--- config.mk ---
export PLATFORM = ihp-sg13g2
export DESIGN_NAME = fir_filter_param_flat
export DESIGN_NICKNAME = d
export VERILOG_FILES = /design/src/rtl/fir_filter_param_pkg.sv /design/src/rtl/fir_filter_param_if.sv /design/src/rtl/fir_round_sat.sv /design/src/rtl/fir_filter_param.sv /design/src/flat_wrapper.sv
export SDC_FILE = /design/constraint.sdc
export NUM_CORES = 2
export LEC_CHECK = 0
export ABC_AREA = 1
export ABC_CLOCK_PERIOD_IN_PS = 2600
export BUFFER_PORTS_ARGS = -buffer_cell sg13g2_buf_4
export CORE_MARGIN = 20
export CORE_UTILIZATION = 60
export CTS_BUF_LIST = sg13g2_buf_8
export DETAILED_ROUTE_END_ITERATION = 16
export PLACE_DENSITY = 0.88
export SLEW_MARGIN = 20
export SYNTH_ARGS = -nofsm -noshare
export SYNTH_HDL_FRONTEND = slang
export SYNTH_HIERARCHICAL = 1
export SYNTH_SLANG_ARGS = --single-unit
--- constraint.sdc ---
create_clock -name clock -period 2.6 [get_ports clock]
set_input_delay 0 -clock clock [delete_from_list [all_inputs] [get_ports clock]]
set_output_delay 0 -clock clock [all_outputs]
set_load 0.1 [all_outputs]
--- src/rtl/fir_filter_param_pkg.sv ---
// fir_pkg: shared width derivation, rounding constant and signed saturation helpers for the FIR
package fir_pkg;
  function automatic int clog2_taps(input int taps);
    return $clog2(taps);
  endfunction
  function automatic int acc_width(input int data_w, input int coef_w, input int taps);
    return data_w + coef_w + $clog2(taps);
  endfunction
  function automatic logic signed [63:0] round_const(input int shift);
    return shift == 0 ? 64'sd0 : 64'sd1 <<< (shift - 1);
  endfunction
  function automatic logic signed [63:0] sat_signed(input logic signed [63:0] v, input int w);
    logic signed [63:0] hi, lo;
    hi = (64'sd1 <<< (w - 1)) - 64'sd1;
    lo = -(64'sd1 <<< (w - 1));
    return v > hi ? hi : v < lo ? lo : v;
  endfunction
endpackage

--- src/rtl/fir_filter_param_if.sv ---
// fir_filter_param_if: coefficient-write, sample-in and result-out signals of the FIR
//  master: drives coef_we/coef_addr/coef_data/in_valid/in_data, receives out_valid/out_data/out_sat
//  slave : the filter side
interface fir_filter_param_if #(parameter int AW = 4, DATA_W = 8, COEF_W = 8, OUT_W = 16);
  logic coef_we;
  logic [AW-1:0] coef_addr;
  logic signed [COEF_W-1:0] coef_data;
  logic in_valid;
  logic signed [DATA_W-1:0] in_data;
  logic out_valid;
  logic signed [OUT_W-1:0] out_data;
  logic out_sat;
  modport master(output coef_we, coef_addr, coef_data, in_valid, in_data,
                 input out_valid, out_data, out_sat);
  modport slave(input coef_we, coef_addr, coef_data, in_valid, in_data,
                output out_valid, out_data, out_sat);
endinterface

--- src/rtl/fir_round_sat.sv ---
// fir_round_sat: registered round-half-up, arithmetic shift and signed saturation of the FIR sum
//  clock/reset: rising edge, synchronous active-high
//  in_valid/sum: full-precision sum and its qualifier
//  out_valid/out_data/out_sat: result pulse, clipped value, clip flag (held while out_valid=0)
module fir_round_sat import fir_pkg::*; #(
  parameter int ACC_W = 20,
  parameter int SHIFT = 0,
  parameter int OUT_W = 16
) (
  input  logic clock,
  input  logic reset,
  input  logic in_valid,
  input  logic signed [ACC_W-1:0] sum,
  output logic out_valid,
  output logic signed [OUT_W-1:0] out_data,
  output logic out_sat
);
  logic signed [ACC_W:0] rnd, s;
  logic signed [63:0] c;
  // one extra bit so adding the half-LSB constant cannot wrap
  always_comb begin
    rnd = (ACC_W+1)'(sum) + (ACC_W+1)'(round_const(SHIFT));
    s = rnd >>> SHIFT;
    c = sat_signed(64'(s), OUT_W);
  end
  always_ff @(posedge clock) begin
    if (reset) begin
      out_valid <= 1'b0;
      out_data <= '0;
      out_sat <= 1'b0;
    end else begin
      out_valid <= in_valid;
      if (in_valid) begin
        out_data <= OUT_W'(c);
        out_sat <= c != 64'(s);
      end
    end
  end
endmodule

--- src/rtl/fir_filter_param.sv ---
// fir_filter_param: signed direct-form FIR with run-time loadable coefficients and round/shift/saturate output
//  clock/reset: rising edge, synchronous active-high
//  bus (slave): coef_we/coef_addr/coef_data write port, in_valid/in_data samples,
//               out_valid/out_data/out_sat results three register stages after each sample
module fir_filter_param import fir_pkg::*; #(
  parameter int TAPS   = 10,
  parameter int DATA_W = 8,
  parameter int COEF_W = 8,
  parameter int OUT_W  = 16,
  parameter int SHIFT  = 0
) (
  input logic clock,
  input logic reset,
  fir_filter_param_if.slave bus
);
  localparam int ACC_W = acc_width(DATA_W, COEF_W, TAPS);
  localparam int AW = clog2_taps(TAPS);
  localparam int PW = DATA_W + COEF_W;
  logic signed [DATA_W-1:0] x [TAPS-1];
  logic signed [DATA_W-1:0] tap [TAPS];
  logic signed [COEF_W-1:0] coef [TAPS];
  logic signed [PW-1:0] p [TAPS];
  logic signed [ACC_W-1:0] sum, acc;
  logic [AW-1:0] wa;
  logic v1, v2;
  assign wa = bus.coef_addr;
  // tap 0 is the arriving sample; the rest read the delay line before it shifts
  assign tap[0] = bus.in_data;
  for (genvar k = 1; k < TAPS; k++) begin : g_tap
    assign tap[k] = x[k-1];
  end
  always_comb begin
    acc = '0;
    for (int k = 0; k < TAPS; k++) acc = acc + ACC_W'(p[k]);
  end
  // coefficient writes land with the products' nonblocking update, so a same-cycle sample sees the old value
  always_ff @(posedge clock) begin
    if (reset) begin
      x <= '{default: '0};
      coef <= '{default: '0};
      p <= '{default: '0};
      sum <= '0;
      v1 <= 1'b0;
      v2 <= 1'b0;
    end else begin
      v1 <= bus.in_valid;
      v2 <= v1;
      if (v1) sum <= acc;
      if (bus.coef_we && 32'(wa) < TAPS) coef[wa] <= bus.coef_data;
      if (bus.in_valid) begin
        x[0] <= bus.in_data;
        for (int k = 1; k < TAPS - 1; k++) x[k] <= x[k-1];
        for (int k = 0; k < TAPS; k++) p[k] <= PW'(coef[k]) * PW'(tap[k]);
      end
    end
  end
  fir_round_sat #(.ACC_W(ACC_W), .SHIFT(SHIFT), .OUT_W(OUT_W)) u_round_sat (
    .clock(clock),
    .reset(reset),
    .in_valid(v2),
    .sum(sum),
    .out_valid(bus.out_valid),
    .out_data(bus.out_data),
    .out_sat(bus.out_sat)
  );
endmodule

--- src/flat_wrapper.sv ---
// flat-port wrapper written by rule: the top's interface ports become plain ports
module fir_filter_param_flat import fir_pkg::*;
#(
  parameter int TAPS   = 10,
  parameter int DATA_W = 8,
  parameter int COEF_W = 8,
  parameter int OUT_W  = 16,
  parameter int SHIFT  = 0
)
  (clock, reset, bus_coef_we, bus_coef_addr, bus_coef_data, bus_in_valid, bus_in_data, bus_out_valid, bus_out_data, bus_out_sat);
  fir_filter_param_if #(.AW(4), .DATA_W(DATA_W), .COEF_W(COEF_W), .OUT_W(OUT_W)) bus_i ();
  input logic clock;
  input logic reset;
  input wire logic [$bits(bus_i.coef_we)-1:0] bus_coef_we;
  input wire logic [$bits(bus_i.coef_addr)-1:0] bus_coef_addr;
  input wire logic [$bits(bus_i.coef_data)-1:0] bus_coef_data;
  input wire logic [$bits(bus_i.in_valid)-1:0] bus_in_valid;
  input wire logic [$bits(bus_i.in_data)-1:0] bus_in_data;
  output wire logic [$bits(bus_i.out_valid)-1:0] bus_out_valid;
  output wire logic [$bits(bus_i.out_data)-1:0] bus_out_data;
  output wire logic [$bits(bus_i.out_sat)-1:0] bus_out_sat;
  assign bus_i.coef_we = bus_coef_we;
  assign bus_i.coef_addr = bus_coef_addr;
  assign bus_i.coef_data = bus_coef_data;
  assign bus_i.in_valid = bus_in_valid;
  assign bus_i.in_data = bus_in_data;
  assign bus_out_valid = bus_i.out_valid;
  assign bus_out_data = bus_i.out_data;
  assign bus_out_sat = bus_i.out_sat;
  fir_filter_param #(.TAPS(TAPS), .DATA_W(DATA_W), .COEF_W(COEF_W), .OUT_W(OUT_W), .SHIFT(SHIFT)) u_core (.clock(clock), .reset(reset), .bus(bus_i));
endmodule
==> metrics.md <==
| Metric | Value |
|---|---|
| Commonest non-fill, non-tap cell in the layout | buf_1 |
| Register area share after synthesis | 22.2% |
| Placed Area | 0.0949 mm2 |
| WP data arrival | 4800 ps |
| Main area contributors after synthesis | dfrbpq_1, xnor2_1, xor2_1 |
| Power density over the cells | 129 mW/mm2 |
| Worst path top cell family by delay | XOR/XNOR gates |
| Row cnt | 94 |
| Startpoint type of the worst setup path | flop |
| Worst-Skew Late Latency | 400 ps |
| Core area | 0.128 mm2 |
| Fin crit period | 4590 ps |
| Largest net degree at the start of global routing | 9 |
| Least-Margin Pin Slew | 682 ps |
| H-tree depth | 3 |
| Hold Path Depth | 5 |
| Avg Cell Area, Syn | 12.0 um2 |
| Synth unique cells | 34 |
| FF+latch count, synth | 352 |
| Root Driver | buf_8 |
| Vias | 77200 |
| Fill cell count | 3546 |
| Die width | 400 um |
| DR WL/cell | 39.7 um |
| Worst r2r dst | u_core/p[62]$_SDFFE_PP0P_ |
| Max-slew violation count | 0 |
| Post-DRT Antenna Nets | 0 |
| Initial antenna violation count | 1 |
| Total CTS buffers | 55 |
| Critical path's largest stage delay | 400 ps |
| Synthesized area | 0.0776 mm2 |
| Gate Count Post-Synth | 6483 |
| HP Class | in -> reg |
| TritonCTS clock tree | built |
| DRC Markers | 0 |
| Top cell by count, worst path | nand2_2 |
| Clock sinks | 352 |
| WP buf/inv | 7 |
| CP Class | reg -> reg |
| Drt total wl | 390000 um |
| Share of layout cells above drive strength 1 | 10.7% |
| Vias in the first global route | 63200 |
| Fin cells | 9822 |
| Clock slew seen by the registers of the worst setup and hold paths | 50 ps |
| Initial DRC Count | 15900 |
| Worst-case reg-to-reg path depth | 35 |
| # setup viols final | 125 |
| # Taps | 0 |
| Hold endpoint | u_core/coef[35]$_SDFFE_PP0P_ |
| HP Start | bus_coef_addr[0] |
| Reg2reg start | u_core/tap[27]$_SDFFE_PP0P_ |
| Status | finished with violations |
| Die height | 400 um |
| PnR Total Power | 13.5 mW |
| Max Cap Viol | 0 |
| Crit-path max FO | 4 |
| Req. time, crit path | 2810 ps |
| Number of synthesis warnings | 5 |
| DR pass1 iterations | 17 |
| Final net count | 9833 |
| Worst path slowest cell | xor2_1 |
| IO Count | 42 |
| Hpwl dp | 181000 um |
| Die area | 0.160 mm2 |
| First-pass GRT wire length | 488000 um |
| GPL Wtd Cong | 0.488 |
| Tot GR Track Use | 26.5% |
| Layout Skew | 63.0 ps |
| Reg2reg setup slack | -1990 ps |
| Crit path capture type | flop |
| Final Hold Viols | 0 |
| CTS Buffer Depth | 3 |
| Rel. slew slack | 72.8% |
| Initial Util | 60.8% |
| Final worst-path cycle share | 176% |
| Max-fanout violation count | 0 |
| Failing checks | negative setup slack |
| Post-route cell area | 0.104 mm2 |
| Pleak | 2510 nW |
| Most frequent cells in the layout | buf_1, nand2_1, xnor2_1 |
| Fmax | 218 MHz |
| DR vias/cell | 7.86 |
| Synth-to-Final Area Change | 34.3% |
| RSZ-0062 raised after global routing | true |
| Multi-input logic area | 0.0536 mm2 |
| Final WS setup | -1990 ps |
| Storage cell area | 0.0174 mm2 |
| Finished Core Util | 81.7% |
| Dpl cells | 9044 |
| Leading area contributor after synthesis | dfrbpq_1 |
| Peak supply drop | 0.00692 V |
| Grt total ovfl | 0 |
| Port-buffer cells | 41 |
| Top cell type's share of synthesized area | 22.2% |
==> stage by stage <==
stage          hold WS, ps  worst slack (ps)  TNS, ps
2_1_floorplan          174              -183    -1370
3_3_place_gp           225              -301    -7290
3_5_place_dp           221              -778   -30220
4_1_cts               1.69              -794   -40710
5_1_grt               15.1             -1840  -107920
6_report              26.3             -1990  -118960
==> metal layers <==
layer | routed length [um] | track usage [%] | vias up
Metal5 | 18200 | 0.121 | -
Metal2 | 125000 | 60.1 | 32600
Metal3 | 112000 | 29.0 | 13700
Metal1 | - | - | 26800
Metal4 | 134000 | 22.6 | 4145
==> how the worst max path moves through the flow <==
stage | startpoint | endpoint | slack (ps) | cells after the start
2_1_floorplan | u_core/p[3]$_SDFFE_PP0P_ | u_core/sum[19]$_SDFFE_PP0P_ | -180 | 33
3_3_place_gp | u_core/p[6]$_SDFFE_PP0P_ | u_core/sum[19]$_SDFFE_PP0P_ | -300 | 33
3_5_place_dp | u_core/p[0]$_SDFFE_PP0P_ | u_core/sum[14]$_SDFFE_PP0P_ | -780 | 28
4_1_cts | u_core/p[19]$_SDFFE_PP0P_ | u_core/sum[19]$_SDFFE_PP0P_ | -790 | 39
5_1_grt | u_core/tap[27]$_SDFFE_PP0P_ | u_core/p[62]$_SDFFE_PP0P_ | -1840 | 35
6_report | u_core/tap[27]$_SDFFE_PP0P_ | u_core/p[62]$_SDFFE_PP0P_ | -1990 | 35
==> repair_timing <==
item	in CTS	in global routing
setup buffers	771	417
hold buffers	21	0
pin swaps	315	436
resized for setup	301	355
endpoints found under the hold margin	39	0
endpoints found under the setup margin	87	119
==> kinds of logic (layout without fill, tap and decap cells) <==
family                    after synthesis  count (layout)  synth area share [%]
and+or+nand+nor                      2479            2479                  25.6
buffers and inverters                1005            3991                  10.6
AOI/OAI and AO/OA                    1242            1242                  15.3
xor gates and xnor gates             1403            1403                  26.2
DFF                                   352             352                  22.2
other                                   2             355                0.0187
==> area by class of cell <==
type | instances | area share (%)
tie cells | 352 | 2.45
clock buffers | 58 | 1.31
repair buffers | 3235 | 24.3
clock inverters | 9 | 0.0540
flip-flops and latches | 352 | 16.7
diodes | 3 | 0.0157
multi-input cells | 5124 | 51.4
inverters | 689 | 3.74
==> worst register-to-register path, delay by kind of cell (launching register included) <==
family          cells  stage delay [ps]
simple gates       16             1420
buf+inv             7              770
compound gates      5              480
flops               1              220
xor+xnor            7             1520
==> sequential cells by signal, summed over array words and instances (netlist names) <==
name / flops
u_core/tap: 72
u_core/v1: 1
u_core/sum: 20
u_core/u_round_sat/out_sat: 1
u_core/u_round_sat/out_valid: 1
u_core/v2: 1
u_core/u_round_sat/out_data: 16
u_core/p: 160
u_core/coef: 80
==> synthesized netlist by cell type (all sizes together) <==
master and count:
nor2b 232, and2 112, nand2b 108, nand3 108
buf 316, inv 689, dfrbpq 352, nand2 1218
o21ai 577, tiehi 2, nand4 10, xor2 560
or2 23, a22oi 34, nor2 567, nand3b 25
a21o 145, nor3 76, xnor2 843, a21oi 486
==> power breakdown <==
group / internal (mW) / total (mW) / switching (mW)
logic: 0.778 / 2.29 / 1.51
clock network: 1.66 / 3.61 / 1.95
registers: 7.47 / 7.59 / 0.113
total: 9.92 / 13.5 / 3.57
Power figures use the tool's default switching activity.
